--- config.mk ---
export PLATFORM = asap7
export DESIGN_NAME = vigna_bus_arbiter
export DESIGN_NICKNAME = d
export VERILOG_FILES = /design/src/rtl/vigna_bus_arbiter.sv
export SDC_FILE = /design/constraint.sdc
export NUM_CORES = 1
export LEC_CHECK = 0
export ABC_AREA = 1
export BUFFER_PORTS_ARGS = -buffer_cell BUFx2_ASAP7_75t_R
export CORE_MARGIN = 0.75
export CORE_UTILIZATION = 54
export CORNER = BC
export DETAILED_ROUTE_END_ITERATION = 10
export PLACE_DENSITY = 0.94
export SLEW_MARGIN = 10
export SYNTH_ARGS = -nofsm -noshare
export SYNTH_HDL_FRONTEND = slang
export SYNTH_SLANG_ARGS = --single-unit
--- constraint.sdc ---
# times in ps, capacitances in fF
create_clock -name clk -period 262 [get_ports clk]
set_clock_uncertainty 15 [all_clocks]
set_input_delay 65.5 -clock clk [delete_from_list [all_inputs] [get_ports clk]]
set_output_delay 65.5 -clock clk [all_outputs]
set_load 2 [all_outputs]
--- src/rtl/vigna_bus_arbiter.sv ---
// Round-robin merge of the vigna instruction and data ports onto one shared memory port.
// One transaction in flight, registered request/response paths, optional timeout with sticky error.
module vigna_bus_arbiter #(
  parameter int unsigned TIMEOUT_CYCLES = 255,
  parameter logic [31:0] ERR_DATA       = 32'hDEADBEEF
) (
  input  logic        clk,
  input  logic        resetn,
  input  logic        i_valid,
  output logic        i_ready,
  input  logic [31:0] i_addr,
  output logic [31:0] i_rdata,
  input  logic        d_valid,
  output logic        d_ready,
  input  logic [31:0] d_addr,
  output logic [31:0] d_rdata,
  input  logic [31:0] d_wdata,
  input  logic [3:0]  d_wstrb,
  output logic        m_valid,
  input  logic        m_ready,
  output logic [31:0] m_addr,
  input  logic [31:0] m_rdata,
  output logic [31:0] m_wdata,
  output logic [3:0]  m_wstrb,
  output logic        bus_err
);

  typedef enum logic [1:0] {IDLE, BUSY_I, BUSY_D, RESP} state_e;

  localparam bit          TimeoutEn   = (TIMEOUT_CYCLES != 0);
  localparam logic [31:0] TimeoutLast = TIMEOUT_CYCLES - 1;

  state_e      state_q, state_d;
  logic        last_was_d_q, last_was_d_d;
  logic [31:0] cnt_q, cnt_d;
  logic        m_valid_q, m_valid_d;
  logic [31:0] m_addr_q, m_addr_d;
  logic [31:0] m_wdata_q, m_wdata_d;
  logic [3:0]  m_wstrb_q, m_wstrb_d;
  logic        i_ready_q, i_ready_d;
  logic        d_ready_q, d_ready_d;
  logic [31:0] i_rdata_q, i_rdata_d;
  logic [31:0] d_rdata_q, d_rdata_d;
  logic        bus_err_q, bus_err_d;

  always_comb begin
    state_d      = state_q;
    last_was_d_d = last_was_d_q;
    cnt_d        = cnt_q;
    m_valid_d    = m_valid_q;
    m_addr_d     = m_addr_q;
    m_wdata_d    = m_wdata_q;
    m_wstrb_d    = m_wstrb_q;
    i_ready_d    = 1'b0;
    d_ready_d    = 1'b0;
    i_rdata_d    = i_rdata_q;
    d_rdata_d    = d_rdata_q;
    bus_err_d    = bus_err_q;

    unique case (state_q)
      IDLE: begin
        // On contention the port that did not win last time goes first
        if (d_valid && (!i_valid || !last_was_d_q)) begin
          state_d      = BUSY_D;
          last_was_d_d = 1'b1;
          cnt_d        = 32'd0;
          m_valid_d    = 1'b1;
          m_addr_d     = d_addr;
          m_wdata_d    = d_wdata;
          m_wstrb_d    = d_wstrb;
        end else if (i_valid) begin
          state_d      = BUSY_I;
          last_was_d_d = 1'b0;
          cnt_d        = 32'd0;
          m_valid_d    = 1'b1;
          m_addr_d     = i_addr;
          m_wdata_d    = 32'd0;
          m_wstrb_d    = 4'd0;
        end
      end
      BUSY_I, BUSY_D: begin
        // A completion on the final count still beats the timeout
        if (m_ready || (TimeoutEn && (cnt_q == TimeoutLast))) begin
          state_d   = RESP;
          m_valid_d = 1'b0;
          if (!m_ready) begin
            bus_err_d = 1'b1;
          end
          if (state_q == BUSY_I) begin
            i_ready_d = 1'b1;
            i_rdata_d = m_ready ? m_rdata : ERR_DATA;
          end else begin
            d_ready_d = 1'b1;
            d_rdata_d = m_ready ? m_rdata : ERR_DATA;
          end
        end else if (TimeoutEn) begin
          cnt_d = cnt_q + 32'd1;
        end
      end
      RESP: begin
        state_d = IDLE;
      end
      default: begin
        state_d = IDLE;
      end
    endcase
  end

  always_ff @(posedge clk) begin
    if (!resetn) begin
      state_q      <= IDLE;
      last_was_d_q <= 1'b0;
      cnt_q        <= 32'd0;
      m_valid_q    <= 1'b0;
      m_addr_q     <= 32'd0;
      m_wdata_q    <= 32'd0;
      m_wstrb_q    <= 4'd0;
      i_ready_q    <= 1'b0;
      d_ready_q    <= 1'b0;
      i_rdata_q    <= 32'd0;
      d_rdata_q    <= 32'd0;
      bus_err_q    <= 1'b0;
    end else begin
      state_q      <= state_d;
      last_was_d_q <= last_was_d_d;
      cnt_q        <= cnt_d;
      m_valid_q    <= m_valid_d;
      m_addr_q     <= m_addr_d;
      m_wdata_q    <= m_wdata_d;
      m_wstrb_q    <= m_wstrb_d;
      i_ready_q    <= i_ready_d;
      d_ready_q    <= d_ready_d;
      i_rdata_q    <= i_rdata_d;
      d_rdata_q    <= d_rdata_d;
      bus_err_q    <= bus_err_d;
    end
  end

  assign m_valid = m_valid_q;
  assign m_addr  = m_addr_q;
  assign m_wdata = m_wdata_q;
  assign m_wstrb = m_wstrb_q;
  assign i_ready = i_ready_q;
  assign d_ready = d_ready_q;
  assign i_rdata = i_rdata_q;
  assign d_rdata = d_rdata_q;
  assign bus_err = bus_err_q;

endmodule

==> results.sh, run 1 <==
export IMPL_status="finished, final reports clean"
export IMPL_synth_comb_area_leader="simple AND/OR/NAND/NOR gates"
export IMPL_wire_per_inst_um=2.07
export IMPL_drtPass1Iterations=5
export IMPL_reg2regPathDepth=7
export IMPL_start_util_pct=55.1
export IMPL_ant_nets=0
export IMPL_ys_seq_area_share_pct=38.9
export IMPL_cts_buffers=17
export IMPL_crit_path_end_kind="flop"
export IMPL_slew_viol_final=0
export IMPL_die_h_um=16.9
export IMPL_syn_num_nets=1202
export IMPL_ios=273
export IMPL_setup_worst_path_start_class="flop"
export IMPL_fin_crit_ps=254
export IMPL_path_class="reg -> reg"
export IMPL_clk_path_buf_depth=2
export IMPL_grt_pass1_vias=9971
export IMPL_grt_overflow=0
export IMPL_hold_path_class="in -> reg"
export IMPL_grt_max_degree=40
export IMPL_netlist_instances=1065
export IMPL_multi_input_area_um2=63.5
export IMPL_p_leak_uw=0.0971
export IMPL_grt_usage_pct=13.1
export IMPL_vias=10300
export IMPL_antennaDiodeCount=0
export IMPL_peakVddDrop_mv=7.63
export IMPL_drt_initial_drc_count=199
export IMPL_grt_pass1_wl_mm=4.87
export IMPL_ys_seq_elements=171
export IMPL_hold_violations=0
export IMPL_power_density_nw_per_um2=21600
export IMPL_gp_congestion=0.582
export IMPL_viasPerCell=6.95
export IMPL_final_cell_area_um2=159
export IMPL_syn2layout_area_growth_pct=24.1
export IMPL_critPathBufInv=0
export IMPL_placed_area_um2=149
export IMPL_rsz0062_at_grt="false"
export IMPL_path_depth=7
export IMPL_cp_common_cell="NAND2x1"
export IMPL_whs_path_depth=3
export IMPL_regArea_um2=49.9
export IMPL_required_ps=296
export IMPL_die_area_um2=286
export IMPL_htreeDepth=4
export IMPL_design_final_nets=1499
export IMPL_critical_path_top_delay_family="simple AND/OR/NAND/NOR gates"
export IMPL_synthXorXnorAreaFrac_pct=1.38
export IMPL_syn_area_per_cell_um2=0.120
export IMPL_critical_path_slowest_cell="DFFHQNx1"
export IMPL_nFillCells=931
export IMPL_layout_commonest_cell="BUFx2"
export IMPL_fp_row_count=56
export IMPL_yosysWarnings=1
export IMPL_worstPathCellList="NOR2x1 -> NAND2x1 -> NOR3x1 -> NAND2x1 -> OA21x2 -> OAI21x1 -> AOI21x1"
export IMPL_cts_sinks=171
export IMPL_drv_cap=0
export IMPL_mostFrequentLayoutCells="BUFx2 (308), INVx1 (196), DFFHQNx1 (171)"
export IMPL_synth_simple_area_share_pct=26.1
export IMPL_cp_arrival_ps=288
export IMPL_insertion_delay_ps=65
export IMPL_setup_viol=0
export IMPL_die_w_um=16.9
export IMPL_setup_tns_ps=0
export IMPL_wl_mm=3.08
export IMPL_worst_pin_slew_ps=97.4
export IMPL_tritoncts="done"
export IMPL_synth_compound_area_share_pct=22.0
export IMPL_path_clk_slew_ps=17
export IMPL_io_buffers=272
export IMPL_drcViolationCount=0
export IMPL_fmax_ghz=3.94
export IMPL_period_share_pct=96.9
export IMPL_drive_above_1_share_pct=37.5
export IMPL_crit_path_max_fanout=6
export IMPL_whs_ps=6.92
export IMPL_slew_limit_headroom_pct=69.5
export IMPL_synth_distinct_cells=27
export IMPL_critPathMaxStageDelay_ps=56
export IMPL_synth_adder_area_share_pct=0
export IMPL_syn_area_um2=128
export IMPL_dp_hpwl_mm=2.16
export IMPL_clockRootBuffer="BUFx4"
export IMPL_core_area_um2=233
## power by group
part	switching, µW	leakage [µW]	internal (µW)	total [µW]
clock	531	0.00574	487	1020
combinational	651	0.0634	425	1080
sequential	88.1	0.0280	1260	1350
## worst reg2reg max path, stage by stage, from the launching register on
cell      delay, ps
DFFHQNx1         56
NOR2x1           31
NAND2x1          30
NOR3x1           38
NAND2x1          28
OA21x2           23
OAI21x1           8
AOI21x1          10
## cells in the mapped netlist
master | number | area share [%]
AO221x1 | 1 | 0.11
OAI21x1 | 14 | 1.3
BUFx2 | 46 | 2.6
INVx2 | 1 | 0.045
INVx6 | 2 | 0.18
OR2x2 | 67 | 4.6
AO31x2 | 1 | 0.18
NAND2x2 | 2 | 0.23
AO32x1 | 68 | 6.2
AND2x2 | 31 | 2.1
AND4x1 | 3 | 0.24
OR4x1 | 1 | 0.080
DFFHQNx1 | 171 | 39
AND3x1 | 4 | 0.27
OA21x2 | 21 | 1.7
NOR2x1 | 118 | 8.1
NOR2x2 | 5 | 0.57
BUFx3 | 9 | 0.61
NAND3x1 | 10 | 1.3
INVx1 | 197 | 6.7
XOR2x2 | 11 | 1.4
AOI21x1 | 97 | 8.8
BUFx12f | 4 | 0.82
NAND2x1 | 112 | 7.6
NOR3x1 | 9 | 1.1
BUFx6f | 5 | 0.57
AO21x1 | 55 | 3.8
## repair_timing
action                    4_1_cts  5_1_grt
resized for setup               0        0
hold buffers                   36        0
hold endpoints to repair       36        0
setup buffers                   0        0
## per-layer routing
metal	up-vias	GRT usage [%]	wire length, µm
M1	3963	-	-
M2	5265	28.1	982
M3	954	26.0	1470
M4	149	6.55	509
M5	5	3.39	119
M6	0	0	3
M7	-	0	0
## kinds of logic after synthesis
group,after synthesis
AND/OR/NAND/NOR,362
buffers and inverters,264
AO/OA/AOI/OAI,257
flip-flops,171
XOR/XNOR,11
## worst paths after layout
kind	startpoint	to	slack, ps
min reg2reg	d_rdata[19]$_SDFFE_PN0P_	d_rdata[19]$_SDFFE_PN0P_	21
max	cnt_q[0]$_SDFFE_PN0P_	cnt_q[27]$_SDFFE_PN0P_	8
min	d_wdata[6]	m_wdata[6]$_SDFFE_PN0P_	7
max reg2reg	cnt_q[0]$_SDFFE_PN0P_	cnt_q[27]$_SDFFE_PN0P_	8
## sequential cells by signal (all words and copies together) (netlist names), 2 cells and up
register	flops
m_wstrb	4
d_rdata	32
m_wdata	32
i_rdata	32
state_q	2
cnt_q	32
m_addr	32
## layout make-up
type | instances | share of cell area, %
tap | 112 | 2.05
timing repair buffer | 342 | 16.1
clock buffer | 18 | 2.39
clock inverter | 14 | 2.62
sequential | 171 | 31.3
inverter | 200 | 5.61
multi-input combinational | 630 | 39.9
## metrics by stage
| stage | util (%) | setup slack [ps] | cells | power, µW |
|---|---|---|---|---|
| after floorplan | - | 31.8 | 1065 | 2190 |
| final | 68.4 | 8.16 | 1487 | 3440 |
| after detailed placement | 63.8 | 19.1 | 1419 | 2430 |
| after global routing | 68.4 | 2.63 | 1487 | 3520 |
| after global placement | 63.8 | 21.2 | 1419 | 2410 |
| after CTS | 68.4 | 11.6 | 1487 | 3430 |
Note: power is estimated with default switching activity, not from simulation.
==> run 2: changes to the inputs <==
--- a/config.mk
+++ b/config.mk
@@ -6,12 +6,13 @@
 export NUM_CORES = 1
 export LEC_CHECK = 0
 export ABC_AREA = 1
-export BUFFER_PORTS_ARGS = -buffer_cell BUFx2_ASAP7_75t_R
+export CAP_MARGIN = 15
 export CORE_MARGIN = 0.75
-export CORE_UTILIZATION = 54
+export CORE_UTILIZATION = 55
 export CORNER = BC
 export DETAILED_ROUTE_END_ITERATION = 10
-export PLACE_DENSITY = 0.94
+export DONT_BUFFER_PORTS = 1
+export PLACE_DENSITY = 0.85
 export SLEW_MARGIN = 10
 export SYNTH_ARGS = -nofsm -noshare
 export SYNTH_HDL_FRONTEND = slang
==> run 2 against run 1 <==
Critical path depth increased by 3. Clock power fell by 5%. Largest cell class unchanged. Combinational power shrank 15%. Power fell by 6.0%. Cell count fell by 13%. Hold slack worse by 5.6 ps. Register-to-register slack better by 3 ps. First-iteration DRC count is 22% lower. Critical path type unchanged. Design area is 9.2% lower.
==> results.sh, run 2 (synthesis gave the netlist of run 1 again) <==
export IMPL_grt_usage_pct=11.6
export IMPL_path_class="reg -> reg"
export IMPL_ant_nets=0
export IMPL_status="finished, final reports clean"
export IMPL_io_buffers=0
export IMPL_cts_buffers=17
export IMPL_setup_worst_path_start_class="flop"
export IMPL_critical_path_slowest_cell="DFFHQNx1"
export IMPL_antennaDiodeCount=0
export IMPL_grt_pass1_vias=8639
export IMPL_drtPass1Iterations=4
export IMPL_p_leak_uw=0.0867
export IMPL_drcViolationCount=0
export IMPL_crit_path_max_fanout=13
export IMPL_clk_path_buf_depth=2
export IMPL_worst_pin_slew_ps=91.7
export IMPL_grt_pass1_wl_mm=4.30
export IMPL_clockRootBuffer="BUFx4"
export IMPL_crit_path_end_kind="flop"
export IMPL_rsz0062_at_grt="false"
export IMPL_critPathMaxStageDelay_ps=50
export IMPL_fp_row_count=56
export IMPL_critical_path_top_delay_family="simple AND/OR/NAND/NOR gates"
export IMPL_cp_arrival_ps=285
export IMPL_wl_m4_um=428
export IMPL_design_final_nets=1303
export IMPL_gp_congestion=0.591
export IMPL_mostFrequentLayoutCells="INVx1 (196), DFFHQNx1 (170), NOR2x1 (118)"
export IMPL_layout_commonest_cell="INVx1"
export IMPL_core_area_um2=230
export IMPL_fin_crit_ps=251
export IMPL_grt_busiest_layer="M2"
export IMPL_drv_cap=0
export IMPL_insertion_delay_ps=65
export IMPL_hold_violations=0
export IMPL_grt_max_degree=55
export IMPL_required_ps=296
export IMPL_slew_viol_final=0
export IMPL_cts_sinks=171
export IMPL_critPathBufInv=2
export IMPL_wl_m2_um=947
export IMPL_dp_hpwl_mm=1.86
export IMPL_htreeDepth=4
export IMPL_period_share_pct=95.9
export IMPL_wire_per_inst_um=2.11
export IMPL_power_density_nw_per_um2=22400
export IMPL_slew_limit_headroom_pct=71.3
export IMPL_post_cts_setup_buffers=0
export IMPL_peakVddDrop_mv=8.37
export IMPL_setup_viol=0
export IMPL_hold_path_class="in -> reg"
export IMPL_setup_tns_ps=0
export IMPL_drt_initial_drc_count=155
export IMPL_worstPathCellList="NOR2x1 -> NAND2x2 -> BUFx3 -> NOR2x1 -> NAND2x1 -> OAI21x1 -> OAI21x1 -> BUFx3 -> NAND2x1 -> AOI21x1"
export IMPL_route_m3_wl_mm=1.25
export IMPL_start_util_pct=55.7
export IMPL_viasPerCell=7.12
export IMPL_ios=273
export IMPL_wl_mm=2.72
export IMPL_vias=9187
export IMPL_fin_util_pct=62.7
export IMPL_tritoncts="done"
export IMPL_grt_use_m3_pct=22.3
export IMPL_path_clk_slew_ps=16
export IMPL_m4_usage_pct=6.43
export IMPL_die_area_um2=281
export IMPL_die_h_um=16.8
export IMPL_die_w_um=16.8
export IMPL_fmax_ghz=3.98
export IMPL_drive_above_1_share_pct=27.2
export IMPL_grt_util_m2_pct=25.6
export IMPL_grt_overflow=0
export IMPL_syn2layout_area_growth_pct=12.7
## run 2: cell types whose count changed in the layout (fill, tap and decap cells not counted)
cell	before	now
BUFx2	308	115
BUFx3	31	28
CKINVDCx11	1	3
INVx5	1	3
BUFx24	1	0
CKINVDCx12	1	0
CKINVDCx9p33	3	2
DFFHQNx1	171	170
DFFHQNx2	0	1
INVx6	4	3
## run 2: timing repair
| action | CTS | global route |
|---|---|---|
| hold endpoints to repair | 84 | 23 |
| hold buffers | 90 | 25 |
| resized for setup | 0 | 1 |
| endpoints found under the setup margin | 0 | 2 |
## run 2: metal layers
layer | part of all wire [%] | up-vias
M5 | 3.4 | 2
M7 | 0 | -
M4 | 16 | 116
M3 | 46 | 793
M2 | 35 | 4705
M1 | - | 3571
M6 | 0 | 0
## run 2: tightest hold or removal path, cell delays in order
cell,delay [ps]
NOR2x1,7
AO21x1,14
AOI21x1,5
## run 2: power breakdown
part | internal, µW | total [µW] | switching, µW
logic | 319 | 921 | 602
clock network | 439 | 968 | 529
registers | 1260 | 1350 | 87.4
## run 2: layout make-up
type | count | area, µm²
fill | 1013 | 85.8
multi-input combinational | 630 | 63.5
sequential | 171 | 49.9
timing repair buffer | 146 | 11.3
inverter | 200 | 8.92
clock inverter | 15 | 4.23
clock buffer | 17 | 3.37
tap | 112 | 3.27
## run 2: worst paths after layout
path,startpoint,end,slack [ps],cells after the start
worst min register to register,i_rdata[6]$_SDFFE_PN0P_,i_rdata[6]$_SDFFE_PN0P_,21,1
worst max register to register,cnt_q[6]$_SDFFE_PN0P_,cnt_q[21]$_SDFFE_PN0P_,11,10
worst max-delay path,cnt_q[6]$_SDFFE_PN0P_,cnt_q[21]$_SDFFE_PN0P_,11,10
worst min-delay path,m_rdata[27],i_rdata[27]$_SDFFE_PN0P_,1,3
## run 2: through the flow
step                      hold WS [ps]  cells  worst slack [ps]  total power [µW]  instance area [µm²]
final                             1.34   1291              10.9              3240                  144
after detailed placement          21.2   1144              16.9              2230                  128
after CTS                     0.000146   1266              10.0              3210                  143
after global routing           -0.0610   1291              1.52              3310                  144
after global placement            20.9   1144              23.4              2220                  128
after floorplan                   20.1   1065              31.8              2190                  128
==> run 3: changes to the inputs <==
--- a/config.mk
+++ b/config.mk
@@ -13,6 +13,7 @@
 export DETAILED_ROUTE_END_ITERATION = 10
 export DONT_BUFFER_PORTS = 1
 export PLACE_DENSITY = 0.85
+export REMOVE_ABC_BUFFERS = 1
 export SLEW_MARGIN = 10
 export SYNTH_ARGS = -nofsm -noshare
 export SYNTH_HDL_FRONTEND = slang
==> constraint.sdc (replaced) <==
# times in ps, capacitances in fF
create_clock -name clk -period 250 [get_ports clk]
set_clock_uncertainty 15 [all_clocks]
set_input_delay 62.5 -clock clk [delete_from_list [all_inputs] [get_ports clk]]
set_output_delay 62.5 -clock clk [all_outputs]
set_load 2 [all_outputs]
==> run 3 against run 2 <==
Die area stayed put. Design area increased by 1.5%. Sequential power up 4%. Flip-flop and latch count did not move. Combinational power grew 9.7%. Hold slack better by 1.2 ps. Utilization up 0.92 points. Critical endpoint unchanged. Critical path depth stayed put. Critical path type unchanged. First-iteration DRC count increased by 39%. Count of clock-buffer cells in the layout did not move. Sequential share of layout area fell by 0.51 points. Worst setup slack better by 1.3 ps.
==> results.sh, run 3 (synthesis gave the netlist of run 1 again) <==
export IMPL_status="finished, final reports clean"
export IMPL_grt_pass1_vias=8659
export IMPL_cts_buffers=17
export IMPL_design_final_nets=1337
export IMPL_dp_hpwl_mm=1.80
export IMPL_peakVddDrop_mv=8.86
export IMPL_m4_usage_pct=3.92
export IMPL_multi_input_area_um2=63.5
export IMPL_wire_per_inst_um=2.03
export IMPL_route_m3_wl_mm=1.29
export IMPL_grt_max_degree=62
export IMPL_grt_pass1_wl_mm=4.19
export IMPL_slew_viol_final=0
export IMPL_antennaDiodeCount=0
export IMPL_power_density_nw_per_um2=23000
export IMPL_whs_path_depth=2
export IMPL_fmax_ghz=4.20
export IMPL_grt_usage_pct=11.3
export IMPL_setup_viol=0
export IMPL_post_cts_setup_buffers=0
export IMPL_crit_path_max_fanout=22
export IMPL_drcViolationCount=0
export IMPL_rsz0062_at_grt="false"
export IMPL_period_share_pct=95.2
export IMPL_die_area_um2=281
export IMPL_tritoncts="done"
export IMPL_total_power_uw=3370
export IMPL_critical_path_slowest_cell="DFFHQNx1"
export IMPL_drtPass1Iterations=4
export IMPL_mostFrequentLayoutCells="INVx1 (196), DFFHQNx1 (171), BUFx2 (148)"
export IMPL_wl_mm=2.69
export IMPL_ant_nets=0
export IMPL_grt_busiest_layer="M2"
export IMPL_hold_violations=0
export IMPL_insertion_delay_ps=63
export IMPL_clk_path_buf_depth=2
export IMPL_drv_cap=0
export IMPL_start_util_pct=55.7
export IMPL_die_w_um=16.8
export IMPL_slew_limit_headroom_pct=69.5
export IMPL_regArea_um2=49.9
export IMPL_reg2regPathDepth=10
export IMPL_layout_commonest_cell="INVx1"
export IMPL_wl_m2_um=924
export IMPL_nFillCells=1062
export IMPL_fp_row_count=56
export IMPL_htreeDepth=4
export IMPL_gp_congestion=0.555
export IMPL_ios=273
export IMPL_whs_ps=2.55
export IMPL_syn2layout_area_growth_pct=14.3
export IMPL_worstPathCellList="NOR2x2 -> NAND2x2 -> BUFx3 -> NOR2x1 -> NAND2x1 -> OAI21x1 -> OAI21x1 -> BUFx6f -> NAND2x1 -> AOI21x1"
export IMPL_viasPerCell=6.99
export IMPL_clockRootBuffer="BUFx4"
export IMPL_grt_util_m2_pct=24.9
export IMPL_wl_m4_um=326
export IMPL_crit_path_end_kind="flop"
export IMPL_die_h_um=16.8
export IMPL_fin_crit_ps=238
export IMPL_path_clk_slew_ps=16
export IMPL_required_ps=286
export IMPL_cp_arrival_ps=273
export IMPL_hold_path_class="in -> reg"
export IMPL_grt_use_m3_pct=22.6
export IMPL_final_cell_area_um2=147
export IMPL_setup_tns_ps=0
export IMPL_vias=9260
export IMPL_setup_worst_path_start_class="flop"
export IMPL_worst_pin_slew_ps=97.6
export IMPL_drt_initial_drc_count=216
export IMPL_grt_overflow=0
export IMPL_placed_area_um2=129
export IMPL_p_leak_uw=0.0879
export IMPL_drive_above_1_share_pct=29.2
export IMPL_critPathMaxStageDelay_ps=53
export IMPL_cts_sinks=171
export IMPL_core_area_um2=230
export IMPL_io_buffers=0
export IMPL_path_class="reg -> reg"
-- run 3: changes by cell type in the layout (fill, tap and decap cells not counted), moves of 2 or more --
cell,change
BUFx6f,+2
CKINVDCx11,-3
CKINVDCx8,-2
CKINVDCx6p67,+3
BUFx2,+33
-- run 3: through the flow --
step	setup WS [ps]	cells	util (%)
floorplan	-197	1001	-
detailed placement	14.4	1145	55.9
CTS	17.6	1276	62.1
global route	5.15	1325	63.7
finish	12.1	1325	63.7
global placement	15.6	1145	55.9
-- run 3: final timing paths --
kind / slack, ps / startpoint / end
max reg2reg: 12 / cnt_q[4]$_SDFFE_PN0P_ / cnt_q[21]$_SDFFE_PN0P_
max: 12 / cnt_q[4]$_SDFFE_PN0P_ / cnt_q[21]$_SDFFE_PN0P_
min reg2reg: 21 / i_rdata[16]$_SDFFE_PN0P_ / i_rdata[16]$_SDFFE_PN0P_
min: 3 / i_addr[21] / m_addr[21]$_SDFFE_PN0P_
-- run 3: routing by layer --
layer / up-vias / part of all wire (%)
M7: - / 0
M6: 0 / 0
M5: 0 / 5.5
M4: 163 / 12
M3: 699 / 48
M2: 4759 / 34
M1: 3639 / -
-- run 3: power by group --
| group | internal [µW] | switching [µW] |
|---|---|---|
| Clock | 444 | 507 |
| Sequential | 1320 | 88.6 |
| Combinational | 366 | 641 |
-- run 3: what timing repair did --
action,in CTS,in global routing
hold endpoints to repair,98,30
hold buffers,99,49
gates resized for setup,0,0
setup endpoints to repair,0,0
-- run 3: layout make-up --
| cell class | count | area share (%) |
|---|---|---|
| clock buffer | 17 | 2.30 |
| clock inverter | 15 | 2.57 |
| inverter | 200 | 6.09 |
| multi-input combinational | 630 | 43.3 |
| sequential | 171 | 34.0 |
| tap | 112 | 2.23 |
| timing repair buffer | 180 | 9.47 |
-- run 3: critical path: cells and delay by family, from the launching register on --
kind,cells,cell delay [ps]
AOI/OAI and AO/OA,3,32
buffers and inverters,2,41
DFF,1,53
and+or+nand+nor,5,67
